===== config.mk =====
export PLATFORM = asap7
export DESIGN_NAME = addr_trans_pipe
export DESIGN_NICKNAME = d
export VERILOG_FILES = /design/src/rtl/addr_trans_pipe_pkg.sv /design/src/rtl/addr_trans_lookup.sv /design/src/rtl/addr_trans_pipe.sv
export SDC_FILE = /design/constraint.sdc
export NUM_CORES = 1
export LEC_CHECK = 0
export BUFFER_PORTS_ARGS = -buffer_cell BUFx2_ASAP7_75t_R
export CAP_MARGIN = 30
export CELL_PAD_IN_SITES_DETAIL_PLACEMENT = 0
export CELL_PAD_IN_SITES_GLOBAL_PLACEMENT = 1
export CORE_UTILIZATION = 49
export CORNER = TC
export DETAILED_ROUTE_END_ITERATION = 12
export MAX_ROUTING_LAYER = M5
export PLACE_DENSITY_LB_ADDON = 0.1
export REMOVE_ABC_BUFFERS = 1
export SYNTH_ARGS = -nofsm -noshare
export SYNTH_HDL_FRONTEND = slang
export SYNTH_SLANG_ARGS = --single-unit

===== constraint.sdc =====
# times in ps, capacitances in fF
create_clock -name clk -period 680 [get_ports clk]
set_clock_uncertainty 15 [all_clocks]
set_input_delay 68 -clock clk [delete_from_list [all_inputs] [get_ports clk]]
set_output_delay 68 -clock clk [all_outputs]
set_load 0.5 [all_outputs]

===== src/rtl/addr_trans_pipe_pkg.sv =====
// Shared types for the address translation pipeline: TLB entry layout,
// exception codes and translation mode encodings.
package addr_trans_pipe_pkg;

    // One TLB entry; 4 KB pages only.
    typedef struct packed {
        logic [19:0] vppn;
        logic [9:0]  asid;
        logic        g;
        logic        v;
        logic        d;
        logic [1:0]  plv;
        logic [1:0]  mat;
        logic [19:0] ppn;
    } tlb_entry_t;

    // Translation exception codes carried on rsp_exc.
    typedef enum logic [2:0] {
        EXC_NONE = 3'd0,
        EXC_TLBR = 3'd1,
        EXC_PIL  = 3'd2,
        EXC_PIS  = 3'd3,
        EXC_PPI  = 3'd4,
        EXC_PME  = 3'd5
    } exc_e;

    // Translation mode encodings on dapg; anything other than mapped acts as direct.
    localparam logic [1:0] MODE_DIRECT = 2'b01;
    localparam logic [1:0] MODE_MAPPED = 2'b10;

endpackage


===== src/rtl/addr_trans_lookup.sv =====
// Combinational translation of one virtual address: direct mode, then
// direct-mapped windows, then the fully-associative TLB with permission checks.
module addr_trans_lookup
    import addr_trans_pipe_pkg::*;
#(
    parameter int NDMW = 2,
    parameter int NTLB = 8
) (
    input  logic [1:0]             dapg,
    input  logic [NDMW*32-1:0]     dmw,
    input  logic [1:0]             plv,
    input  logic [9:0]             asid,
    input  logic [31:0]            vaddr,
    input  logic                   store,
    input  logic [NTLB-1:0]        tlb_valid,
    input  tlb_entry_t [NTLB-1:0]  tlb,
    output logic [31:0]            paddr,
    output logic                   uncached,
    output exc_e                   exc
);

    logic        dmw_hit;
    logic [31:0] dmw_paddr;
    logic        dmw_uncached;
    logic        tlb_hit;
    tlb_entry_t  hit_entry;
    logic [NDMW-1:0] unused_dmw;

    // Window match; scanning from the top down lets the lowest index win.
    always_comb begin
        dmw_hit      = 1'b0;
        dmw_paddr    = '0;
        dmw_uncached = 1'b0;
        unused_dmw   = '0;
        for (int w = NDMW - 1; w >= 0; w--) begin
            if ((dmw[w*32+29 +: 3] == vaddr[31:29]) &&
                ((plv == 2'd0 && dmw[w*32]) || (plv == 2'd3 && dmw[w*32+3]))) begin
                dmw_hit      = 1'b1;
                dmw_paddr    = {dmw[w*32+25 +: 3], vaddr[28:0]};
                dmw_uncached = (dmw[w*32+4 +: 2] == 2'b00);
            end
            // Reserved CSR bits play no part in translation.
            unused_dmw[w] = ^{dmw[w*32+1 +: 2], dmw[w*32+6 +: 19]};
        end
    end

    // TLB match on present entries; top-down scan so the lowest index wins.
    always_comb begin
        tlb_hit   = 1'b0;
        hit_entry = '0;
        for (int i = NTLB - 1; i >= 0; i--) begin
            if (tlb_valid[i] && (tlb[i].vppn == vaddr[31:12]) &&
                (tlb[i].g || (tlb[i].asid == asid))) begin
                tlb_hit   = 1'b1;
                hit_entry = tlb[i];
            end
        end
    end

    // Final result; any exception passes vaddr through as an uncached address.
    always_comb begin
        paddr    = vaddr;
        uncached = 1'b1;
        exc      = EXC_NONE;
        if (dapg != MODE_MAPPED) begin
            uncached = 1'b0;
        end else if (dmw_hit) begin
            paddr    = dmw_paddr;
            uncached = dmw_uncached;
        end else if (!tlb_hit) begin
            exc = EXC_TLBR;
        end else if (!hit_entry.v) begin
            exc = store ? EXC_PIS : EXC_PIL;
        end else if (plv > hit_entry.plv) begin
            exc = EXC_PPI;
        end else if (store && !hit_entry.d) begin
            exc = EXC_PME;
        end else begin
            paddr    = {hit_entry.ppn, vaddr[11:0]};
            uncached = (hit_entry.mat == 2'b00);
        end
    end

endmodule


===== src/rtl/addr_trans_pipe.sv =====
// Multi-channel address translation pipeline: a shared TLB plus one
// registered request/response stage per channel (channel 0 inst, 1 data).
module addr_trans_pipe
    import addr_trans_pipe_pkg::*;
#(
    parameter int NCH  = 2,
    parameter int NDMW = 2,
    parameter int NTLB = 8
) (
    input  logic                     clk,
    input  logic                     reset,
    input  logic [1:0]               dapg,
    input  logic [NDMW*32-1:0]       dmw,
    input  logic [1:0]               plv,
    input  logic [9:0]               asid,
    input  logic [NCH-1:0]           req_valid,
    output logic [NCH-1:0]           req_ready,
    input  logic [NCH*32-1:0]        req_vaddr,
    input  logic [NCH-1:0]           req_store,
    output logic [NCH-1:0]           rsp_valid,
    input  logic [NCH-1:0]           rsp_ready,
    output logic [NCH*32-1:0]        rsp_paddr,
    output logic [NCH-1:0]           rsp_uncached,
    output logic [NCH*3-1:0]         rsp_exc,
    input  logic                     tlb_we,
    input  logic [$clog2(NTLB)-1:0]  tlb_idx,
    input  tlb_entry_t               tlb_wdata,
    input  logic                     tlb_inv_all
);

    tlb_entry_t [NTLB-1:0] tlb_q;
    logic [NTLB-1:0]       tlb_valid_q;

    // Entry presence bits; invalidate-all beats a write in the same cycle.
    always_ff @(posedge clk) begin
        if (!reset) begin
            tlb_valid_q <= '0;
        end else if (tlb_inv_all) begin
            tlb_valid_q <= '0;
        end else if (tlb_we) begin
            tlb_valid_q[tlb_idx] <= 1'b1;
        end
    end

    // Entry contents; only meaningful once the presence bit is set, so no reset.
    always_ff @(posedge clk) begin
        if (reset && !tlb_inv_all && tlb_we) begin
            tlb_q[tlb_idx] <= tlb_wdata;
        end
    end

    for (genvar c = 0; c < NCH; c++) begin : g_ch
        logic [31:0] xl_paddr;
        logic        xl_uncached;
        exc_e        xl_exc;
        logic        vld_p1;
        logic [31:0] paddr_p1;
        logic        uncached_p1;
        exc_e        exc_p1;

        // Lookup sees the TLB as registered before this edge's write/invalidate.
        addr_trans_lookup #(
            .NDMW (NDMW),
            .NTLB (NTLB)
        ) u_lookup (
            .dapg      (dapg),
            .dmw       (dmw),
            .plv       (plv),
            .asid      (asid),
            .vaddr     (req_vaddr[c*32 +: 32]),
            .store     (req_store[c]),
            .tlb_valid (tlb_valid_q),
            .tlb       (tlb_q),
            .paddr     (xl_paddr),
            .uncached  (xl_uncached),
            .exc       (xl_exc)
        );

        assign req_ready[c]          = !vld_p1 || rsp_ready[c];
        assign rsp_valid[c]          = vld_p1;
        assign rsp_paddr[c*32 +: 32] = paddr_p1;
        assign rsp_uncached[c]       = uncached_p1;
        assign rsp_exc[c*3 +: 3]     = exc_p1;

        // ---- stage p1: response register, holds while stalled ----
        always_ff @(posedge clk) begin
            if (!reset) begin
                vld_p1      <= 1'b0;
                paddr_p1    <= '0;
                uncached_p1 <= 1'b0;
                exc_p1      <= EXC_NONE;
            end else if (req_ready[c]) begin
                vld_p1 <= req_valid[c];
                if (req_valid[c]) begin
                    paddr_p1    <= xl_paddr;
                    uncached_p1 <= xl_uncached;
                    exc_p1      <= xl_exc;
                end
            end
        end
    end

endmodule


== Word level (Yosys, flattened, before mapping) ==
Cells that the tools add are included.
Operators by class
  equal/unequal tests: 30
  magnitude comparators: 4
  bitwise gates (word level): 2
  div/mod/pow operators: 0
  $mul: 0
  add/subtract/negate cells: 0
  muxes and demuxes: 87
  shifts and indexed selects: 0
  reduce and logical (&&, ||, !) cells: 70
Operator list (number)
  2-to-1 mux 32 bit: 16
  bitwise mux 456 bit: 1
  2-to-1 mux 26 bit: 16
  equality test 20 bit: 16
  demux 57 bit (select 3 bit): 1
  equality test 10 bit: 8
  2-to-1 mux 57 bit: 1
  logical AND 1 bit: 45
  2-to-1 mux 1 bit: 39
  2-to-1 mux 3 bit: 12
  equality test 3 bit: 4
  logical OR 1 bit: 12
  zero test 2 bit: 5
  bitwise OR 8 bit: 1
  zero test 1 bit: 5
  greater-than comparator 2 bit: 2
  less-than comparator 3 x 4 -> 1 bit (second input constant): 1
  AND reduction 2 bit: 2
  demux 1 bit (select 3 bit): 1
  >= comparator 3 x 1 -> 1 bit (second input constant): 1
  equality test 2 bit (second input constant): 1
  != test 2 bit (second input constant): 1
  OR reduction 2 bit: 1
  inverter 1 bit: 1
Word-level totals
  memories kept: 0
  ROM bits: 0
  word-level logic and storage cells: 266
  bits in latches: 0
  output and inout bits: 76
  memory bits (writable): 0
  input port bits: 212
  register bits after elaboration: 538

== Longest topological paths before layout ==
Gate-level depths: netlist of the first run.
  depth after elaboration: 19
  gate-level depth with buffers: 17
  gate-level depth less buffers: 12

== Modules after synthesis ==
Synthesis of the first run repeated with hierarchy kept, for this count alone.
Unflattened totals
  cells, all modules: 4310
  area total of the unflattened synthesis: 517.780 sq um
By module, submodules not included
  addr_trans_pipe: cells an instance 2331, area an instance 299.532 sq um, seq. area each 156.881 sq um, times used 1
  addr_trans_lookup (g_ch[0].u_lookup): cells an instance 1081, area an instance 116.727 sq um, seq. area each 0.000 sq um, times used 1
  addr_trans_lookup (g_ch[1].u_lookup): cells an instance 898, area an instance 101.521 sq um, seq. area each 0.000 sq um, times used 1

== Worst setup path after synthesis of the first run ==
OpenSTA, ideal clock, no wires.
  path type: input to register
  start point: input req_vaddr[24]
  end point: register g_ch[0].paddr_p1[29]
  cell stages on the path: 14
  path slack: 102.2 ps
  arrival: 542.8 ps
  path buffers: 2
  setup time: 20.0 ps
  required time: 645.0 ps
  cells stage by stage: BUFx3 -> XNOR2x2 -> OR5x1 -> OR3x1 -> OR3x1 -> AND2x2 -> OR4x1 -> AO32x1 -> OA21x2 -> MAJx2 -> BUFx3 -> OR4x1 -> OAI21x1 -> OA31x2
Between the ends
  cells in the longest elaborated chain, start to end: 19
  elaborated cells between the ends (all ways): 49
  those cells by class: order compare (1); eq/ne (8); mux (22); reduce/logical (18)
Ends and longest elaborated chain
  start: declaration: RTL line addr_trans_pipe.sv:18  | input logic [NCH*32-1:0] req_vaddr,
  equality test 20 bit: RTL line addr_trans_lookup.sv:52  | if (tlb_valid[i] && (tlb[i].vppn == vaddr[31:12]) &&
  logical AND 1 bit (2 in series): RTL line addr_trans_lookup.sv:52
  2-to-1 mux 26 bit (8 in series): RTL line addr_trans_lookup.sv:52
  zero test 1 bit: RTL line addr_trans_lookup.sv:76  | end else if (store && !hit_entry.d) begin
  logical AND 1 bit: RTL line addr_trans_lookup.sv:76
  2-to-1 mux 32 bit: RTL line addr_trans_lookup.sv:76
  2-to-1 mux 32 bit: RTL line addr_trans_lookup.sv:74  | end else if (plv > hit_entry.plv) begin
  2-to-1 mux 32 bit: RTL line addr_trans_lookup.sv:72  | end else if (!hit_entry.v) begin
  2-to-1 mux 32 bit (*): RTL line addr_trans_lookup.sv:70  | end else if (!tlb_hit) begin
  2-to-1 mux 32 bit (*): RTL line addr_trans_lookup.sv:67  | end else if (dmw_hit) begin
  2-to-1 mux 32 bit (*): RTL line addr_trans_lookup.sv:65  | if (dapg != MODE_MAPPED) begin
  end signal: assignment: RTL line addr_trans_pipe.sv:95  | paddr_p1 <= xl_paddr;
  end: declaration: RTL line addr_trans_pipe.sv:57  | logic [31:0] paddr_p1;
Every way passes the cells marked *; elsewhere a longest branch is shown, timed or not.
A chain may end at the register's enable or synchronous reset.

== Worst setup path after layout of the first run ==
  start point: register tlb_q[438] (netlist name)
  end point: register g_ch[1].paddr_p1[21]
Between the ends
  cells in the longest elaborated chain, start to end: 19
  elaborated cells between the ends (all ways): 28
  those cells by class: order compare (1); eq/ne (1); mux (22); reduce/logical (4)
Ends and longest elaborated chain
  start: declaration: RTL line addr_trans_pipe.sv:31  | tlb_entry_t [NTLB-1:0] tlb_q;
  start signal: indexed assignment: RTL line addr_trans_pipe.sv:48  | tlb_q[tlb_idx] <= tlb_wdata;
  equality test 20 bit (*): RTL line addr_trans_lookup.sv:52
  logical AND 1 bit (*) (2 in series): RTL line addr_trans_lookup.sv:52
  2-to-1 mux 26 bit (8 in series): RTL line addr_trans_lookup.sv:52
  zero test 1 bit: RTL line addr_trans_lookup.sv:76
  logical AND 1 bit: RTL line addr_trans_lookup.sv:76
  2-to-1 mux 32 bit: RTL line addr_trans_lookup.sv:76
  2-to-1 mux 32 bit: RTL line addr_trans_lookup.sv:74
  2-to-1 mux 32 bit: RTL line addr_trans_lookup.sv:72
  2-to-1 mux 32 bit (*): RTL line addr_trans_lookup.sv:70
  2-to-1 mux 32 bit (*): RTL line addr_trans_lookup.sv:67
  2-to-1 mux 32 bit (*): RTL line addr_trans_lookup.sv:65
  end signal: assignment: RTL line addr_trans_pipe.sv:95
  end: declaration: RTL line addr_trans_pipe.sv:57
Marks and branches as above.

==> results of run 1 <==
## cells in the final DEF, fill, tap and decap left out, types with 24 or more instances in the layout
| cell | instances |
|---|---|
| OAI22x1 | 28 |
| OR3x1 | 79 |
| XOR2x2 | 111 |
| XNOR2x2 | 211 |
| AO21x1 | 574 |
| OAI21x1 | 42 |
| AND2x2 | 135 |
| BUFx2 | 417 |
| OR4x1 | 74 |
| BUFx16f | 28 |
| NAND2x1 | 85 |
| AND3x1 | 64 |
| NOR2x1 | 487 |
| OR5x1 | 27 |
| BUFx3 | 118 |
| OA21x2 | 132 |
| OA211x2 | 110 |
| OR2x2 | 73 |
| AO221x1 | 24 |
| INVx1 | 178 |
| OA31x2 | 33 |
| AND4x1 | 52 |
| AO22x1 | 29 |
| DFFHQNx1 | 538 |
## power by group through the flow
stage,Sequential [mW],Clock (mW),Combinational (mW)
final,1.50,0.778,0.816
after detailed placement,1.53,0,0.790
after global placement,1.53,0,0.782
after global routing,1.52,0.809,0.849
after CTS,1.50,0.781,0.811
after floorplan,1.50,0,0.669
## Yosys cell counts (5+ instances only)
library cell	instances
NOR3x1	14
AO32x1	9
OAI22x1	28
OR5x1	27
OR4x1	74
AND5x1	21
DFFHQNx1	538
NAND2x1	85
OA31x2	33
BUFx3	22
AO21x1	574
AOI211x1	8
AOI22x1	20
AO31x2	9
AOI21x1	22
NOR2x1	487
OR3x1	79
AND3x1	64
XOR2x2	111
OA211x2	110
BUFx6f	11
OR2x2	73
OA22x2	12
OAI21x1	42
XNOR2x2	211
INVx1	178
OA21x2	132
NAND3x1	6
XNOR2x1	5
AND4x1	52
AO221x1	24
AND2x2	135
AO22x1	29
BUFx2	229
## cells by family after synthesis
logic type,Yosys count,share of synthesized area
compound gates,1062,0.250
xor+xnor,327,0.116
fa+ha+maj,4,0.00116
buf+inv,443,0.0624
flops,538,0.345
simple gates,1119,0.226
## per-stage QoR
step | setup TNS, ps | setup slack, ps | utilization | power [mW]
after global routing | 0 | 39.3 | 0.543 | 3.17
after detailed placement | 0 | 33.3 | 0.514 | 2.32
after floorplan | -1021 | -70.1 | - | 2.17
after CTS | 0 | 56.5 | 0.542 | 3.09
final | 0 | 48.4 | 0.543 | 3.10
after global placement | 0 | 33.9 | 0.514 | 2.31
## worst max-delay path, cell delays in order (launching register included)
cell,delay (ps)
DFFHQNx1,67
XNOR2x2,42
OR4x1,37
OR5x1,62
OR3x1,55
OR3x2,45
OA211x2,33
OA21x2,28
AO221x1,41
OR3x1,37
OR4x2,76
OA211x2,44
AOI211x1,15
## flip-flops by register name, indices dropped and copies added, names as in the netlist
name and cells:
g_ch.exc_p1 6, tlb_q 456, g_ch.uncached_p1 2, g_ch.paddr_p1 64
g_ch.vld_p1 2, tlb_valid_q 8
## routing by layer
metal,vias to the layer above,GRT usage
M3,2387,0.315
M6,0,-
M2,19238,0.349
M7,-,-
M1,12652,-
M4,370,0.0377
M5,0,0.0405
## worst max-delay path by stage
stage,slack [ps],to,cells past startpoint,from
2_1_floorplan,-70,g_ch[1].paddr_p1[12]$_SDFFE_PN0P_,12,asid[6]
3_3_place_gp,34,g_ch[1].paddr_p1[20]$_SDFFE_PN0P_,14,req_vaddr[45]
3_5_place_dp,33,g_ch[1].paddr_p1[21]$_SDFFE_PN0P_,14,req_vaddr[45]
4_1_cts,57,g_ch[1].paddr_p1[12]$_SDFFE_PN0P_,12,tlb_q[444]$_DFFE_PP_
5_1_grt,39,g_ch[1].paddr_p1[21]$_SDFFE_PN0P_,12,tlb_q[438]$_DFFE_PP_
6_report,48,g_ch[1].paddr_p1[21]$_SDFFE_PN0P_,12,tlb_q[438]$_DFFE_PP_
## cell type report
cell class / instances / area (um2)
clock buffer: 52 / 13.7
tap: 281 / 8.19
clock inverter: 6 / 0.554
inverter: 178 / 7.79
sequential: 538 / 157
fill: 4731 / 420
multi-input combinational: 2512 / 269
timing repair buffer: 546 / 42.7
==> metrics, run 1 <==
Max Cap Violations=0; Final Max Tran Viols=0; worst hold path endpoint=g_ch[1].paddr_p1[29]$_SDFFE_PN0P_; post-CTS setup buffer count=0; sequential power share=0.486; cell-internal power=between 2 and 2.5 mW; CTS tree=built; vias in the first global route=30502; Leakage=approximately 440 nW; Worst Path Required=about 750 ps; area grow syn2layout=9.81%; hold path depth=4; FF+latch count, synth=between 500 and 600; worst r2r dst=g_ch[1].paddr_p1[21]$_SDFFE_PN0P_; startpoint types=flip-flop; Final Non-Filler Cells=4113; Mean Syn Cell Area=between 0.1 and 0.15 um2; crit share post-route=0.929; ant diodes=0; core area=919 um2; Placed Area=between 400 and 500 um2; share of cells above drive strength 1=0.377; largest net degree at the start of global routing=between 100 and 150; WL M3=around 6.6 mm; worst r2r src=tlb_q[438]$_DFFE_PP_; CP arrival=approximately 700 ps; Die Area=~1100 um2; Clock transition at path regs=about 21 ps; Min-Delay Path Class=input pin to flip-flop; Inserted Clock Buffers=31; Die X=around 32 um; Post-Route Hold Slack=approximately 4.4 ps; kind of critical path=flip-flop to flip-flop; Setup crit end kind=flip-flop; CTS Root Cell=BUFx8; global-route wire length before repair=approximately 19 mm; DR top layer=M5; Synth top area share=0.345; row cnt=112; RSZ-0062 raised after global routing=no; Overflow after GRT=0; detailed-route via count=roughly 35000; top post-synthesis cells by area=DFFHQNx1, AO21x1, NOR2x1; flop2flop setup slack=between 40 and 50 ps; Most used DFF post-synth=DFFHQNx1; Combinational Power Share=0.263; Via density=between 8 and 9; Critical Path Fanout Max=17; synthesized cell area=around 450 um2; WL final=between 10 and 15 mm; die height=around 32 um; cts hold-fix bufs=about 170; max frequency=1.58 GHz; Yosys Warn Count=1; count of cell types in the netlist=43; switch share=0.286; antenna-violating nets left=0; H-Tree Depth=1; final setup fails=0; post_cts resized=0; DR WL/cell=3.35 um; Finished Cell Area=between 400 and 500 um2; R2R depth=12; Seq/Total Area, Yosys=0.345; Inst Count DP=about 4000; Final Hold Violating Endpoints=0; DP Wirelength=about 10 mm; DR WL M4=approximately 1.4 mm; initial core utilization=0.494; Final nets=approximately 4000; peak supply drop=2800 uV; DRC=0; clock sink count=538; Tmin final=between 600 and 700 ps; Global Route Usage Sum=0.198; slew margin rel.=0.0643; Slew @ Worst Pin=299 ps; wl on M2=a little over 5 mm; Ports=roughly 290; cell taking the most area after synthesis=DFFHQNx1; buffers added on ports=243; asr flop ratio synth=0; pwr dens=between 6000 and 7000 nW/um2; outcome=completed; DRT iter0 DRCs=roughly 740; gp weighted congestion=roughly 0.72; worst-skew pair later-pin latency=~110 ps; Synth Instances=around 3500; drt first pass iters=7; Hold Startpoint=dmw[57]; clock power share=0.251; P_sw=887 uW; CTS max path bufs=3
Power figures use the tool's default switching activity.
==> run 2, diff against run 1 <==
- SLEW_MARGIN: unset -> 10
- SYNTH_HIERARCHICAL: unset -> 1
- SYNTH_MINIMUM_KEEP_SIZE: unset -> 0
- clock period: 680 -> 640 ps (I/O delays scaled with it)
==> run 2 against run 1 <==
Count of clock-buffer cells in the layout is 3 lower. Cell count rose by 19%. Flip-flop and latch count unchanged. Non-clock buffer count down 7. Total power increased by 7.5%. Register-to-register slack lost 36 ps. Sequential share of layout area shrank 3.2 points. Combinational power rose by 37%. Highest routed layer unchanged. Critical path type unchanged. Worst hold slack better by 3.7 ps. Core utilization decreased by 1.5 points. First-iteration DRC count increased by 42%. Cell area rose by 11%.
==> metrics, run 2 <==
Most used DFF post-synth=DFFHQNx1; startpoint types=flip-flop; Worst Path Required=705 ps (-42 ps); core area=1050 um2 (+14%); final setup margin=12.7 ps (-35.7 ps); Final nets=4770 (+19%); DR WL/cell=3.46 um (+3.3%); most common cell after layout, fill and taps aside=INVx1; asr flop ratio synth=0 (unchanged); peak supply drop=3640 uV (+30%); Final Max Tran Viols=0 (unchanged); worst-skew pair later-pin latency=98 ps (-13 ps); pre-CTS setup slack=15.1 ps (-18.2 ps); Overflow after GRT=0 (unchanged); detailed-route via count=41503 (+20%); Yosys Warn Count=34 (+33); row cnt=120 (+7.1%); pwr dens=6000 nW/um2 (-3.3%); Critical Path Fanout Max=18 (+1); slew margin rel.=0.245 (+0.181); Leakage=493 nW (+13%); Post-synth top cells=INVx1, DFFHQNx1, OA21x2; Regs by FF count=tlb_q x456, g_ch.paddr_p1 x64, tlb_valid_q x8; final setup fails=0 (unchanged); kind of critical path=flip-flop to flip-flop; drt first pass iters=5 (-2); CTS tree=built; Global Route Usage Sum=0.214 (+0.0151); Die X=34.5 um (+6.3%); DRT iter0 DRCs=1046 (+42%); Mean Syn Cell Area=0.120 um2 (-7.7%); Tmin final=627 ps (-4.33 ps); global-route wire length before repair=23.3 mm (+21%); CTS max path bufs=3 (unchanged); vias in the first global route=34521 (+13%); initial core utilization=0.492 (-0.00187); H-Tree Depth=2 (+1); buffers added on ports=243 (unchanged); Synth Instances=4310 (+23%); synthesized cell area=518 um2 (+14%); Seq/Total Area, Yosys=0.303 (-0.0422); RSZ-0062 raised after global routing=no; commonest cells after routing, fill and taps aside=INVx1, DFFHQNx1, OA21x2; Inserted Clock Buffers=34 (+9.7%); ant diodes=0 (unchanged); largest net degree at the start of global routing=69 (-40%); CTS Root Cell=BUFx8; max frequency=1.59 GHz (+0.69%); Synth top area share=0.303 (-0.0422); worst r2r dst=g_ch[1].paddr_p1[17]$_SDFFE_PN0P_; area grow syn2layout=7.15%; max FFs per register=456 (unchanged); FF+latch count, synth=538 (unchanged); Clock transition at path regs=17 ps (-4 ps); die height=34.5 um (+6.3%); worst r2r src=tlb_q[336]$_DFFE_PP_; flop2flop setup slack=13 ps (-36 ps); R2R depth=13 (+1); CP arrival=693 ps (-6 ps); count leader, synth=INVx1; Max Cap Violations=0 (unchanged); Min-Delay Path Class=input pin to flip-flop; Via density=8.50 (+0.92%); Slew @ Worst Pin=241 ps (-57.9 ps); gp weighted congestion=0.761 (+5.7%); Die Area=1190 um2 (+13%); Ports=288 (unchanged); count of cell types in the netlist=52 (+21%); clock sink count=538 (unchanged); DRC=0 (unchanged); cell taking the most area after synthesis=DFFHQNx1; crit share post-route=0.980 (+0.0513); antenna-violating nets left=0 (unchanged); share of cells above drive strength 1=0.373 (-0.00420); crit path to=g_ch[1].paddr_p1[17]$_SDFFE_PN0P_; Largest Register=tlb_q; outcome=completed; DP Wirelength=12.0 mm (+21%); Setup crit end kind=flip-flop; final setup TNS=0 ps (unchanged); WL final=16.9 mm (+23%); Final Hold Violating Endpoints=0 (unchanged); top post-synthesis cells by area=DFFHQNx1, OA21x2, INVx1; CP startpoint=tlb_q[336]$_DFFE_PP_
==> run 2: cell count changes after synthesis, moves of 39 or more <==
cell,previous run,this run
AO21x1,574,328
XOR2x2,111,210
AO22x1,29,78
NOR2x1,487,75
XNOR2x2,211,143
AND3x1,64,171
OR3x1,79,167
AO21x2,0,39
OA21x2,132,407
INVx1,178,778
NAND2x1,85,294
AND2x2,135,79
==> run 2: layout make-up <==
type                            count  area (um2)
Tap cell                          301        8.78
Clock buffer                       49        13.2
Inverter                          785        34.5
Timing Repair Buffer              539        43.6
Fill cell                        5854         497
Sequential cell                   538         157
Clock inverter                     10        1.20
Multi-Input combinational cell   2660         297
==> run 2: cell families after synthesis <==
family          synth area share
compound gates             0.276
xor+xnor                   0.110
fa+ha+maj               0.000507
buf+inv                    0.124
flops                      0.303
simple gates               0.187
==> run 2: how the worst min path moves through the flow <==
stage	slack (ps)	end	startpoint	cells after the start
after floorplan	36	tlb_valid_q[4]$_SDFFE_PP0P_	tlb_valid_q[4]$_SDFFE_PP0P_	1
after global placement	37	tlb_valid_q[5]$_SDFFE_PP0P_	tlb_valid_q[5]$_SDFFE_PP0P_	1
after detailed placement	37	tlb_valid_q[4]$_SDFFE_PP0P_	tlb_valid_q[4]$_SDFFE_PP0P_	1
after CTS	0.2	tlb_q[261]$_DFFE_PP_	tlb_wdata[33]	3
after global routing	0.4	tlb_q[256]$_DFFE_PP_	tlb_wdata[28]	3
final	8	tlb_q[287]$_DFFE_PP_	tlb_wdata[2]	3
==> run 2: worst max-delay path: stages, from the launching register on <==
cell and delay, ps:
DFFHQNx1 58, INVx1 31, XOR2x2 32, OR4x1 37, OR4x1 44, OR5x1 76
NOR2x2 40, AOI22x1 19, OR4x1 42, AO32x2 48, NAND2x2 50, OA31x2 52
AO21x1 20, OA211x2 27
==> run 2: where the power goes <==
group	leakage [nW]	internal [mW]	switching, mW
sequential	122	1.30	0.0856
clock	21.6	0.440	0.388
combinational	350	0.569	0.552
==> run 2: per-stage QoR <==
stage | instances | total power, mW | cell area, um2 | util | hold slack (ps)
after floorplan | 3983 | 2.28 | 488 | - | 35.8
after global placement | 4690 | 2.50 | 531 | 0.505 | 37.0
after detailed placement | 4690 | 2.50 | 531 | 0.505 | 37.4
after CTS | 4882 | 3.32 | 555 | 0.528 | 0.248
after global routing | 4882 | 3.41 | 555 | 0.528 | 0.435
final | 4882 | 3.33 | 555 | 0.528 | 8.10
==> run 2: metal layers <==
layer,wire length [um],GRT usage
M7,0,-
M6,0,-
M4,2110,0.0569
M2,6520,0.392
M3,7790,0.321
M5,495,0.0316
==> run 2: what timing repair did <==
item	in CTS	in global routing
setup buffers	0	0
hold buffers	133	0
gates resized for setup	0	0
endpoints found under the hold margin	346	0
==> run 3, diff against run 2 <==
- ABC_AREA: unset -> 1
- CORE_UTILIZATION: 49 -> 53
- clock period: 640 -> 750 ps (I/O delays scaled with it)
==> run 3 against run 2 <==
Maximum frequency decreased by 5.1%. Largest power group unchanged. Worst hold slack better by 1.2 ps. Critical path depth is 4 higher. Via count up 4.9%. Highest routed layer unchanged.
==> metrics, run 3 <==
Ports=288 (unchanged); core area=1090 um2 (+3.9%); startpoint types=flip-flop; Global Route Usage Sum=0.210 (-0.00339); peak supply drop=2500 uV (-31%); Die X=35.2 um (+2.0%); Yosys Warn Count=34 (unchanged); buffers added on ports=243 (unchanged); Synth Instances=4826 (+12%); hold path depth=4 (+1); synthesized cell area=584 um2 (+13%); outcome=completed; DR WL/cell=3.20 um (-7.6%); FF+latch count, synth=538 (unchanged); RSZ-0062 raised after global routing=no; post-CTS setup buffer count=0 (unchanged); Min-Delay Path Class=input pin to flip-flop; Seq/Total Area, Yosys=0.269 (-0.0342); DP Wirelength=12.2 mm (+1.7%); Slew @ Worst Pin=280 ps (+38.9 ps); switch share=0.351 (+0.0427); area grow syn2layout=4.83%; Overflow after GRT=0 (unchanged); commonest cells after routing, fill and taps aside=INVx1, OAI21x1, DFFHQNx1; Most used DFF post-synth=DFFHQNx1; max frequency=1.51 GHz (-5.1%); Final nets=5190 (+8.8%); largest net degree at the start of global routing=80 (+16%); Tmin final=661 ps (+33.8 ps); gp weighted congestion=0.725 (-4.6%); max FFs per register=456 (unchanged); sequential power share=0.388 (-0.027); Post-synth top cells=INVx1, OAI21x1, DFFHQNx1; CTS max path bufs=3 (unchanged); Final Max Tran Viols=0 (unchanged); Combinational Power Share=0.365 (+0.028); WL final=17.0 mm (+0.43%); slew margin rel.=0.124 (-0.121); Via density=8.21 (-3.5%); final setup margin=88.9 ps (+76.2 ps); clock sink count=538 (unchanged); CTS tree=built; share of cells above drive strength 1=0.232 (-0.140); cell taking the most area after synthesis=DFFHQNx1; Core Util, Final=0.560 (+0.0326); count leader, synth=INVx1; P_sw=1.03 mW (+0.65%); clock power share=0.248 (about the same); DRT iter0 DRCs=661 (-37%); Clock transition at path regs=18 ps (about the same); row cnt=122 (+1.7%); pre-CTS setup slack=52.2 ps (+37.1 ps); Regs by FF count=tlb_q x456, g_ch.paddr_p1 x64, tlb_valid_q x8; DRC=0 (unchanged); Max Cap Violations=0 (unchanged); asr flop ratio synth=0 (unchanged); antenna-violating nets left=0 (unchanged); initial core utilization=0.534 (+0.0420); pwr dens=4810 nW/um2 (-20%); Leakage=497 nW (+0.87%); most common cell after layout, fill and taps aside=INVx1; Inserted Clock Buffers=34 (unchanged); Largest Register=tlb_q; Worst Path Required=821 ps (+116 ps); die height=35.2 um (+2.0%); global-route wire length before repair=23.8 mm (+2.2%); CTS Root Cell=BUFx8; Mean Syn Cell Area=0.121 um2 (+0.68%); kind of critical path=flip-flop to flip-flop; CP arrival=732 ps (+40 ps); Critical Path Fanout Max=34 (+16); R2R depth=17 (+4); Setup crit end kind=flip-flop; top post-synthesis cells by area=DFFHQNx1, OAI21x1, INVx1; Die Area=1240 um2 (+4.0%); detailed-route via count=43549 (+4.9%); ant diodes=0 (unchanged); Synth top area share=0.269 (-0.0342); count of cell types in the netlist=50 (-3.8%); crit share post-route=0.882 (-0.0987); worst-skew pair later-pin latency=99 ps (about the same); vias in the first global route=36241 (+5.0%); cell-internal power=1.91 mW (-17%); H-Tree Depth=2 (unchanged); drt first pass iters=7 (+2); final setup fails=0 (unchanged); Final Hold Violating Endpoints=0 (unchanged)
run 3: cell types whose count changed after synthesis, moves of 95 or more:
cell / change
OAI21x1: +797
OA21x2: -289
NOR2x1: +266
AO21x1: -209
NAND3x1: +156
AND3x1: -129
OR3x1: -102
OR4x1: -95
run 3: through the flow:
stage          hold slack, ps  cell area, um2  instances  TNS, ps  power [mW]
3_3_place_gp             36.8             589       5133        0        2.21
6_report                 9.33             612       5307        0        2.94
5_1_grt                  1.64             612       5307        0        3.03
4_1_cts                  1.31             612       5307        0        2.94
3_5_place_dp             37.4             589       5133        0        2.22
2_1_floorplan            35.8             551       4479  -247227        2.08
run 3: per-layer routing:
metal / vias up / wire length, um / track usage
M7: - / 0 / -
M6: 0 / 0 / -
M5: 0 / 374 / 0.0250
M4: 248 / 2250 / 0.0473
M3: 3012 / 7660 / 0.306
M2: 24486 / 6700 / 0.411
M1: 15803 / - / -
run 3: layout make-up:
cell class / instances / area, um2
multi-input cells: 3041 / 354
flip-flops and latches: 538 / 157
repair buffers: 463 / 36.9
clock buffers: 55 / 14.4
inverters: 900 / 40.5
fillers: 6195 / 480
well taps: 306 / 8.92
clock inverters: 4 / 0.394
run 3: worst max-delay path, stage by stage, from the launching register on:
cell	delay (ps)
DFFHQNx1	48
INVx1	30
XNOR2x2	34
AND4x1	35
AND4x1	36
NAND3x1	12
NOR2x1	49
NOR2x2	71
AO21x2	53
OAI21x1	21
OAI21x1	24
NAND3x2	29
NOR2x2	15
BUFx6f	28
NAND2x1	43
OAI21x1	19
OAI21x1	19
NOR2x1	16
run 3: kinds of logic (layout without fill, tap and decap cells):
logic type                Yosys count  in the layout  share of synthesized area
xor gates and xnor gates          273            273                     0.0754
and+or+nand+nor                  1273           1273                      0.227
DFF                               538            538                      0.269
AOI/OAI and AO/OA                1495           1495                      0.304
buffers and inverters            1247           1422                      0.125
run 3: path summary, 6_finish.rpt:
| check | startpoint | endpoint | slack (ps) |
|---|---|---|---|
| worst max-delay path | tlb_q[38]$_DFFE_PP_ | g_ch[1].paddr_p1[24]$_SDFFE_PN0P_ | 89 |
| worst min-delay path | tlb_wdata[13] | tlb_q[412]$_DFFE_PP_ | 9 |
| worst max register to register | tlb_q[38]$_DFFE_PP_ | g_ch[1].paddr_p1[24]$_SDFFE_PN0P_ | 89 |
| worst min register to register | tlb_valid_q[1]$_SDFFE_PP0P_ | tlb_valid_q[1]$_SDFFE_PP0P_ | 37 |
run 3: what timing repair did:
action / in CTS / in global routing
hold buffers: 115 / 0
endpoints found under the hold margin: 199 / 0
gates resized for setup: 0 / 0
run 3: power by group through the flow:
stage	clock network [mW]	logic, mW	registers, mW
global placement	0	1.05	1.17
finish	0.729	1.07	1.14
CTS	0.733	1.07	1.14
global route	0.758	1.12	1.15
detailed placement	0	1.05	1.17
floorplan	0	0.910	1.17
